## config.mk

```make
export PLATFORM = asap7
export DESIGN_NAME = vga_poswh_receiver
export DESIGN_NICKNAME = d
export VERILOG_FILES = /design/src/rtl/vga_poswh_receiver_pkg.sv /design/src/rtl/vga_poswh_receiver_rect_hit_test.sv /design/src/rtl/vga_poswh_receiver.sv
export SDC_FILE = /design/constraint.sdc
export NUM_CORES = 1
export LEC_CHECK = 0
export ABC_AREA = 1
export BUFFER_PORTS_ARGS = -buffer_cell BUFx2_ASAP7_75t_R
export CAP_MARGIN = 20
export CORE_MARGIN = 0.5
export CORE_UTILIZATION = 35
export CORNER = BC
export CTS_BUF_LIST = BUFx8_ASAP7_75t_R
export DETAILED_ROUTE_END_ITERATION = 10
export GPL_TIMING_DRIVEN = 0
export HOLD_SLACK_MARGIN = 6.0
export PLACE_DENSITY = 0.6
export SYNTH_ARGS = -nofsm -noshare
export SYNTH_HDL_FRONTEND = slang
export SYNTH_SLANG_ARGS = --single-unit
```

## constraint.sdc

```tcl
# times in ps, capacitances in fF
create_clock -name clock -period 430 [get_ports clock]
set_input_delay 21.5 -clock clock [delete_from_list [all_inputs] [get_ports clock]]
set_output_delay 21.5 -clock clock [all_outputs]
set_load 1 [all_outputs]
```

## src/rtl/vga_poswh_receiver_pkg.sv

```systemverilog
// Shared definitions for the position/width-height receiver: packed word
// field positions and the pending-word FSM states.
package vga_poswh_receiver_pkg;

  localparam int unsigned X_HI = 63;
  localparam int unsigned X_LO = 48;
  localparam int unsigned Y_HI = 47;
  localparam int unsigned Y_LO = 32;
  localparam int unsigned W_HI = 31;
  localparam int unsigned W_LO = 16;
  localparam int unsigned H_HI = 15;
  localparam int unsigned H_LO = 0;

  typedef enum logic [1:0] {
    EMPTY = 2'd0,
    FULL  = 2'd1,
    DONE  = 2'd2
  } state_t;

endpackage

```

## src/rtl/vga_poswh_receiver_rect_hit_test.sv

```systemverilog
// Combinational point-in-rectangle test. Right/bottom edges are formed
// 17 bits wide so a rectangle reaching 65535 never wraps.
module rect_hit_test (
  input  logic [15:0] px,
  input  logic [15:0] py,
  input  logic [15:0] x,
  input  logic [15:0] y,
  input  logic [15:0] w,
  input  logic [15:0] h,
  output logic        hit
);

  logic [16:0] xEnd;
  logic [16:0] yEnd;

  always_comb begin
    xEnd = {1'b0, x} + {1'b0, w};
    yEnd = {1'b0, y} + {1'b0, h};
    // Zero width or height gives an empty half-open interval, so no hit.
    hit  = (px >= x) && ({1'b0, px} < xEnd) &&
           (py >= y) && ({1'b0, py} < yEnd);
  end

endmodule

```

## src/rtl/vga_poswh_receiver.sv

```systemverilog
// Display-side receiver: holds one pending rectangle word, commits it at
// vsync_start, and registers the per-pixel inside-rectangle result.
module vga_poswh_receiver
  import vga_poswh_receiver_pkg::*;
#(
  parameter int unsigned COORD_W = 10
) (
  input  logic               clock,
  input  logic               reset,
  input  logic [63:0]        poswh_in,
  input  logic               poswh_valid,
  output logic               poswh_ready,
  input  logic               vsync_start,
  output logic               commit_done,
  input  logic [COORD_W-1:0] pix_x,
  input  logic [COORD_W-1:0] pix_y,
  input  logic               pix_valid,
  output logic               in_rect,
  output logic [15:0]        act_x,
  output logic [15:0]        act_y,
  output logic [15:0]        act_w,
  output logic [15:0]        act_h
);

  state_t      state;
  state_t      stateNext;
  logic [63:0] pending;
  logic        accept;
  logic        loadActive;
  logic        hitComb;

  assign poswh_ready = (state != FULL);
  assign accept      = poswh_valid && poswh_ready;

  always_comb begin
    stateNext   = state;
    commit_done = 1'b0;
    loadActive  = 1'b0;
    unique case (state)
      EMPTY: if (accept) stateNext = FULL;
      FULL: begin
        if (vsync_start) begin
          loadActive = 1'b1;
          stateNext  = DONE;
        end
      end
      DONE: begin
        commit_done = 1'b1;
        stateNext   = accept ? FULL : EMPTY;
      end
      default: stateNext = EMPTY;
    endcase
  end

  always_ff @(posedge clock or posedge reset) begin
    if (reset) begin
      state   <= EMPTY;
      pending <= '0;
    end else begin
      state <= stateNext;
      if (accept) pending <= poswh_in;
    end
  end

  always_ff @(posedge clock or posedge reset) begin
    if (reset) begin
      act_x <= '0;
      act_y <= '0;
      act_w <= '0;
      act_h <= '0;
    end else if (loadActive) begin
      act_x <= pending[X_HI:X_LO];
      act_y <= pending[Y_HI:Y_LO];
      act_w <= pending[W_HI:W_LO];
      act_h <= pending[H_HI:H_LO];
    end
  end

  rect_hit_test uHit (
    .px (16'(pix_x)),
    .py (16'(pix_y)),
    .x  (act_x),
    .y  (act_y),
    .w  (act_w),
    .h  (act_h),
    .hit(hitComb)
  );

  always_ff @(posedge clock or posedge reset) begin
    if (reset) in_rect <= 1'b0;
    else       in_rect <= pix_valid && hitComb;
  end

endmodule

```

; Word-level counts from Yosys, hierarchy flattened
; Index checks and enable logic that the tools add are counted.
[classes]
add_sub_neg = 2
magnitude_cmp = 4
n_eq_ne = 5
n_mux = 7
reduce_logical = 7
[ops]
columns = op, count
row1 = $add A16 B16 Y17, 2
row2 = $lt A10 B17 Y1, 2
row3 = $ge A10 B16 Y1, 2
row4 = $pmux W2 S3, 1
row5 = $logic_and A1 B1 Y1, 5
row6 = $mux W1, 4
row7 = $mux W2, 2
row8 = $ne A2 B2 Y1 const B, 2
row9 = $eq A2 B1 Y1 const B, 1
row10 = $eq A2 B2 Y1 const B, 1
row11 = $logic_not A2 Y1, 1
row12 = $ne A2 B1 Y1 const B, 1
row13 = $reduce_and A2 Y1, 1
[word_totals]
register_bits = 131
in_bits = 89
output_inout_bits = 67
word_cells = 32

; Depth between registers and ports, before layout
; Gate-level depths: netlist of run 1.
[logic_depth]
ltp_word = 6
ltp_mapped = 15
mapped_depth_nobuf = 15

; Modules after synthesis
; Synthesis of run 1 repeated with hierarchy kept, for this count alone.
[unflattened]
hier_cells = 1342
hier_area_um2 = 179.567
[by_module_without_submodules]
columns = mod, n_inst, cells_per_inst, area_each_um2, seq_area_each_um2
row1 = vga_poswh_receiver, 1, 702, 115.430, 49.659
row2 = rect_hit_test, 1, 640, 64.137, 0.000

; Worst setup path after synthesis of run 1
; OpenSTA, ideal clock, no wires.
[synth_path]
kind = flip-flop to flip-flop
start = register act_x[0]
end = register in_rect
setup_time_ps = 14.8
arrival_ps = 274.4
t_required_ps = 415.2
path_slack_ps = 140.7
path_stages_with_launch = 15
n_path_buf = 0
synth_period_minus_slack_ps = 289.3
path_cell_list = DFFASRHQNx1 -> NOR2x1 -> INVx1 -> FAx1 -> AOI211x1 -> NOR2x1 -> NAND2x1 -> NAND3x1 -> AND3x1 -> NOR2x1 -> NAND2x1 -> OAI21x1 -> NAND3x1 -> OAI21x1 -> NOR2x2
[synth_between]
elab_chain_len = 6
elab_cells_between_ends = 7
classes_between = add/sub (1) / order compare (2) / reduce/logical (4)
[synth_lines]
columns = element, line_no
row1 = from (decl), vga_poswh_receiver.sv:19  ; output logic [15:0] act_x,
row2 = from (signal assigned), vga_poswh_receiver.sv:72  ; act_x <= pending[X_HI:X_LO];
row3 = $add A16 B16 Y17, vga_poswh_receiver_rect_hit_test.sv:17  ; xEnd = {1'b0, x} + {1'b0, w};
row4 = $lt A10 B17 Y1, vga_poswh_receiver_rect_hit_test.sv:20  ; hit = (px >= x) && ({1'b0, px} < xEnd) &&
row5 = $logic_and A1 B1 Y1 (*) (2 in series), vga_poswh_receiver_rect_hit_test.sv:20
row6 = $logic_and A1 B1 Y1 (*), vga_poswh_receiver_rect_hit_test.sv:21  ; (py >= y) && ({1'b0, py} < yEnd);
row7 = $logic_and A1 B1 Y1 (*), vga_poswh_receiver.sv:91  ; else in_rect <= pix_valid && hitComb;
row8 = to (signal assigned), vga_poswh_receiver.sv:91
row9 = to (decl), vga_poswh_receiver.sv:18  ; output logic in_rect,
; Every way passes the cells marked *; elsewhere a longest branch is shown, timed or not.
; A chain may end at the register's enable or synchronous reset.

; Final worst setup path of run 1
[layout_path]
start = register act_w[0]
end = register in_rect
[layout_between]
elab_chain_len = 6
[layout_lines]
columns = element, line_no
row1 = from (decl), vga_poswh_receiver.sv:21  ; output logic [15:0] act_w,
row2 = from (signal assigned), vga_poswh_receiver.sv:74  ; act_w <= pending[W_HI:W_LO];
row3 = $add A16 B16 Y17, vga_poswh_receiver_rect_hit_test.sv:17
row4 = $lt A10 B17 Y1, vga_poswh_receiver_rect_hit_test.sv:20
row5 = $logic_and A1 B1 Y1 (2 in series), vga_poswh_receiver_rect_hit_test.sv:20
row6 = $logic_and A1 B1 Y1, vga_poswh_receiver_rect_hit_test.sv:21
row7 = $logic_and A1 B1 Y1, vga_poswh_receiver.sv:91
; Every way passes these cells.

==> results.yml, run 1 <==
run_status:
  status: "finished clean"
synth:
  synthXorXnorAreaFrac_pct: 5.76
  synthCells: 961
  synth.top_cell.area_share_pct: 39.5
  syn_area_um2: 126
  synth_fa_ha_area_share_pct: 1.68
  synth_area_leaders: "DFFASRHQNx1 39%, NOR2x1 14%, AO21x1 9.5%"
  avgSynthCellArea_um2: 0.131
  yosys.area_share.simple_pct: 24.5
  synthFlopType: "DFFASRHQNx1"
  ys_types: 35
  seq_area_frac_synth_pct: 39.5
  synth_comb_area_leader: "simple AND/OR/NAND/NOR gates"
  synth_area_leader_cell: "DFFASRHQNx1"
  synth-seq-cells: 131
  ys.warnings.count: 1
  synth_compound_area_share_pct: 21.3
  async_flop_share_pct: 100
run:
  maxCapViolations: 0
pwr:
  irDropWorstVdd_mv: 3.49
  power_density_nw_per_um2: 18300
  power.switching_mw: 1.34
  leakage_nw: 82.4
  seqPwrFrac_pct: 26.1
  p_comb_share_pct: 60.0
  intPower_mw: 1.68
  p_sw_share_pct: 44.3
  power_mw: 3.01
  p_clk_share_pct: 13.9
grt:
  grt_pass1_wl_um: 4430
  grt_use_total_pct: 8.72
  grt.overflow.total: 0
  grt_max_degree: 53
  grt_pass1_vias: 9022
timing:
  skew_ps: 11.2
  layout_min_cycle_time_ps: 314
  hold_viol: 0
  setup_viol: 0
  finalCritPeriodShare_pct: 72.9
  slew_headroom_pct: 65.3
  timing.fmax_ghz: 3.19
  final_max_slew_viol_count: 0
  worstMarginPinSlew_ps: 111
  finalSetupTns_ps: 0
  rsz0062_at_grt: "false"
floorplanning:
  coreArea_um2: 357
  ioPinCount: 156
  die_area_um2: 399
  rows: 70
  die_h_um: 20.0
  start_util_pct: 35.2
  dieWidth_um: 20.0
clock_network:
  path_clk_slew_ps: 12
  clockRootBuffer: "BUFx8"
  hold_buffers: 144
  cts_sinks: 131
  cts_tree: "built"
  cts_buffers: 17
  cts_setup_buffers: 0
  clock_latency_ps: 54
  clock_path_buffers: 2
  post_cts_resize_count: 0
  htree_levels: 4
layout:
  antenna_cells: 0
  seqCellArea_um2: 49.7
  multi_input_area_um2: 66.9
  n_fill_cell: 1908
  drive_above_1_share_pct: 35.9
  final_common_cell: "BUFx2"
  final_cell_mix: "366 x BUFx2, 200 x NOR2x1, 136 x INVx1, 136 x AO21x1"
  final_nets: 1535
  syn_to_final_growth_pct: 31.1
min_path:
  hold_class: "in -> reg"
routing:
  wl_m2_um: 1180
  drt-initial-drc-count: 166
  via_per_inst: 6.09
  wl_um: 2860
  dr.pass1.iters: 3
  m4WireLength_um: 196
  ant_nets: 0
  wl_per_cell_um: 1.79
  routed-wl-m3_um: 1400
  top_layer: "M5"
  vias: 9721
  drc: 0
worst_setup_path:
  cp-end-kind: "flip-flop"
  critPathMaxFanout: 5
  criticalPathCategory: "reg -> reg"
  cp.required_ps: 470
  cp-start-kind: "flip-flop"
  arrival_ps: 354
placement:
  portBuffers: 153
  dp_hpwl_um: 2280
  gp_congestion: 0.564
[kinds of logic after synthesis]
kind of cell / Yosys count
compound gates: 260
simple gates: 330
other cells: 1
buf+inv: 179
fa+ha+maj: 15
flops: 131
xor+xnor: 45
[Yosys cell counts (3+ instances only)]
master,number
AO21x1,136
OAI21x1,44
AOI211x1,4
BUFx2,34
XNOR2x2,14
DFFASRHQNx1,131
NAND3x1,10
AND3x1,8
AOI22x1,7
AO22x1,4
AOI21x1,48
BUFx6f,3
AND2x2,30
OA21x2,12
NAND2x2,8
NOR2x2,5
MAJx2,13
NOR2x1,200
INVx1,137
NAND2x1,59
INVx2,4
NOR3x1,5
XOR2x2,29
[power by group through the flow]
stage	sequential [mW]	combinational [mW]	clock (mW)
finish	0.788	1.81	0.419
global route	0.801	1.90	0.438
CTS	0.789	1.81	0.422
detailed placement	0.798	1.78	0
global placement	0.801	1.76	0
floorplan	0.777	1.51	0
[area by class of cell]
type / instances / area share (%)
clock buffer: 22 / 2.33
timing repair buffer: 334 / 15.1
buffer: 38 / 1.82
sequential: 131 / 30.1
tap: 140 / 2.47
multi-input combinational: 650 / 40.6
inverter: 141 / 3.79
tie: 131 / 3.47
clock inverter: 9 / 0.389
[flip-flops by register name (all words and copies together) (netlist names)]
signal	flops
pending	64
act_w	16
in_rect	1
state	2
act_h	16
act_x	16
act_y	16
[through the flow]
| step | util (%) | hold slack (ps) | area [um^2] | instances | worst slack, ps |
|---|---|---|---|---|---|
| 4_1_cts | 45.5 | 6.08 | 162 | 1561 | 116 |
| 3_3_place_gp | 41.1 | 36.3 | 147 | 1384 | 82.8 |
| 2_1_floorplan | - | 23.0 | 132 | 1091 | 141 |
| 3_5_place_dp | 41.3 | 36.3 | 147 | 1386 | 120 |
| 5_1_grt | 46.2 | 6.05 | 165 | 1596 | 101 |
| 6_report | 46.2 | 7.19 | 165 | 1596 | 116 |
[path summary, 6_finish.rpt]
kind	from	end	slack, ps	cells past startpoint
hold / removal	poswh_in[11]	pending[11]	7	4
hold reg to reg	pending[19]	act_w[3]	49	2
setup reg to reg	act_w[0]	in_rect	116	14
max in group asynchronous	reset	pending[44]	326	6
min in group asynchronous	reset	pending[34]	10	4
setup / recovery	act_w[0]	in_rect	116	14
[worst max-delay path, cell delays in order (launching register included)]
cell         delay [ps]
DFFASRHQNx1          57
NOR2x1               22
INVx1                13
FAx1                 42
AOI211x1             37
NOR2x1               15
NAND2x1              10
NAND3x1              14
AND3x1               27
NOR2x1               10
NAND2x1              10
OAI21x1               9
NAND3x1              11
OAI21x1              12
NOR2x2                7
[metal layers]
layer / vias to the layer above / track usage (%)
M1: 3867 / -
M2: 5295 / 21.0
M3: 429 / 17.2
M4: 130 / 2.20
M5: 0 / 2.40
M6: 0 / 0
M7: - / 0
Power figures use the tool's default switching activity.
==> run 2: changes to the inputs <==
Clock period 430 ps to 290 ps, I/O delays scaled along.
==> results.yml, run 2 (synthesis results as in run 1) <==
run_status:
  status: "finished clean"
routing:
  wl_per_cell_um: 1.77
  drc: 0
  via_per_inst: 6.05
  dr.pass1.iters: 3
  m4WireLength_um: 210
  wl_m2_um: 1170
  vias: 9863
  wl_um: 2890
  drt-initial-drc-count: 178
  routed-wl-m3_um: 1410
  ant_nets: 0
floorplanning:
  die_area_um2: 399
  coreArea_um2: 357
  die_h_um: 20.0
  dieWidth_um: 20.0
  rows: 70
  ioPinCount: 156
  start_util_pct: 35.2
clock_network:
  cts_sinks: 131
  htree_levels: 4
  cts_tree: "built"
  cts_buffers: 17
  path_clk_slew_ps: 13
  clock_latency_ps: 54
  clockRootBuffer: "BUFx8"
  clock_path_buffers: 2
grt:
  grt_pass1_vias: 9401
  grt_use_total_pct: 8.95
  grt.overflow.total: 0
  grt_max_degree: 53
  grt_pass1_wl_um: 4560
pwr:
  leakage_nw: 84.4
  p_sw_share_pct: 43.9
  power.switching_mw: 2.00
  power_density_nw_per_um2: 27200
  intPower_mw: 2.56
  p_clk_share_pct: 13.6
  seqPwrFrac_pct: 25.4
  irDropWorstVdd_mv: 5.31
  power_mw: 4.57
  p_comb_share_pct: 61.0
timing:
  setup_viol: 0
  skew_ps: 9.34
  hold_viol: 0
  worst_slack_ps: 12.4
  layout_min_cycle_time_ps: 278
  worstMarginPinSlew_ps: 110
  slew_headroom_pct: 65.6
  final_max_slew_viol_count: 0
  timing.fmax_ghz: 3.60
  finalCritPeriodShare_pct: 95.7
layout:
  largest_register_ffs: 64
  syn_to_final_growth_pct: 33.2
  stdcell_area_um2: 168
  final_util_pct: 46.9
  final_nets: 1569
  final_cell_mix: "388 x BUFx2, 200 x NOR2x1, 136 x AO21x1, 135 x INVx1"
  top_register: "pending"
  drive_above_1_share_pct: 37.4
  antenna_cells: 0
  final_common_cell: "BUFx2"
placement:
  gp_congestion: 0.564
  portBuffers: 153
  dpl_cell_area_um2: 147
  dp_slack_ps: -20.5
  dp_hpwl_um: 2280
min_path:
  hold_depth: 6
  min_to: "in_rect"
  hold_class: "in -> reg"
  min_from: "pix_y[9]"
worst_setup_path:
  cp.required_ps: 329
  cp-start-kind: "flip-flop"
  arrival_ps: 316
  cp-end-kind: "flip-flop"
  r2r_end: "in_rect"
  rr_startpoint: "act_h[0]"
  criticalPathCategory: "reg -> reg"
  reg2reg_depth: 15
  critPathMaxFanout: 4
  r2r_slack_ps: 12
run:
  maxCapViolations: 0
[run 2: cell types whose count changed in the layout (fill, tap and decap cells not counted), sizes merged]
cell / previous run / this run
BUF: 394 / 428
[run 2: worst max path at each step]
stage / startpoint / endpoint / cells past startpoint
after global routing: act_w[0] / in_rect / 16
after floorplan: act_x[0] / in_rect / 14
after detailed placement: act_w[0] / in_rect / 14
final: act_h[0] / in_rect / 15
after CTS: act_h[0] / in_rect / 15
after global placement: reset / act_w[1] / 2
[run 2: worst max-delay path, stage by stage (launching register included)]
cell and delay (ps):
DFFASRHQNx1 46, NOR2x1 18, INVx2 10, FAx1 18, NAND2x1 16, AOI21x1 22
NAND2x2 18, NAND2x2 11, AOI21x1 16, XNOR2x2 25, AOI21x1 7, NAND2x1 12
NOR2x1 11, NAND3x1 11, NOR2x1 13, NOR2x2 8
[run 2: repair_timing]
action	4_1_cts	5_1_grt
hold endpoints to repair	106	4
pin swaps	1	7
setup buffers	6	6
hold buffers	200	1
gates resized for setup	0	1
endpoints found under the setup margin	1	1
[run 2: layout make-up]
cell class / count / area [um^2]
inverters: 141 / 6.27
repair buffers: 368 / 27.5
well taps: 140 / 4.08
flip-flops and latches: 131 / 49.7
tie cells: 131 / 5.73
plain buffers: 38 / 3.00
fillers: 1924 / 190
multi-input cells: 650 / 66.9
clock buffers: 22 / 3.85
clock inverters: 9 / 0.642
[run 2: power groups by stage]
| stage | sequential (mW) | combinational, mW | clock, mW |
|---|---|---|---|
| floorplan | 1.15 | 2.24 | 0 |
| global placement | 1.19 | 2.61 | 0 |
| detailed placement | 1.18 | 2.63 | 0 |
| CTS | 1.16 | 2.79 | 0.626 |
| global route | 1.18 | 2.93 | 0.650 |
| finish | 1.16 | 2.78 | 0.621 |
[run 2: per-layer routing]
metal	up-vias	track usage (%)	part of all wire [%]
M1	3935	-	-
M2	5328	21.3	41
M3	476	17.9	49
M4	124	2.21	7.3
M5	0	2.41	3.2
M6	0	0	0
M7	-	0	0
[run 2: metrics by stage]
stage | cells | hold WS [ps] | setup TNS [ps]
2_1_floorplan | 1091 | 16.0 | 0
3_3_place_gp | 1384 | 29.3 | -5651
3_5_place_dp | 1386 | 29.3 | -20.5
4_1_cts | 1623 | 7.58 | 0
5_1_grt | 1630 | 6.87 | -0.390
6_report | 1630 | 7.10 | 0
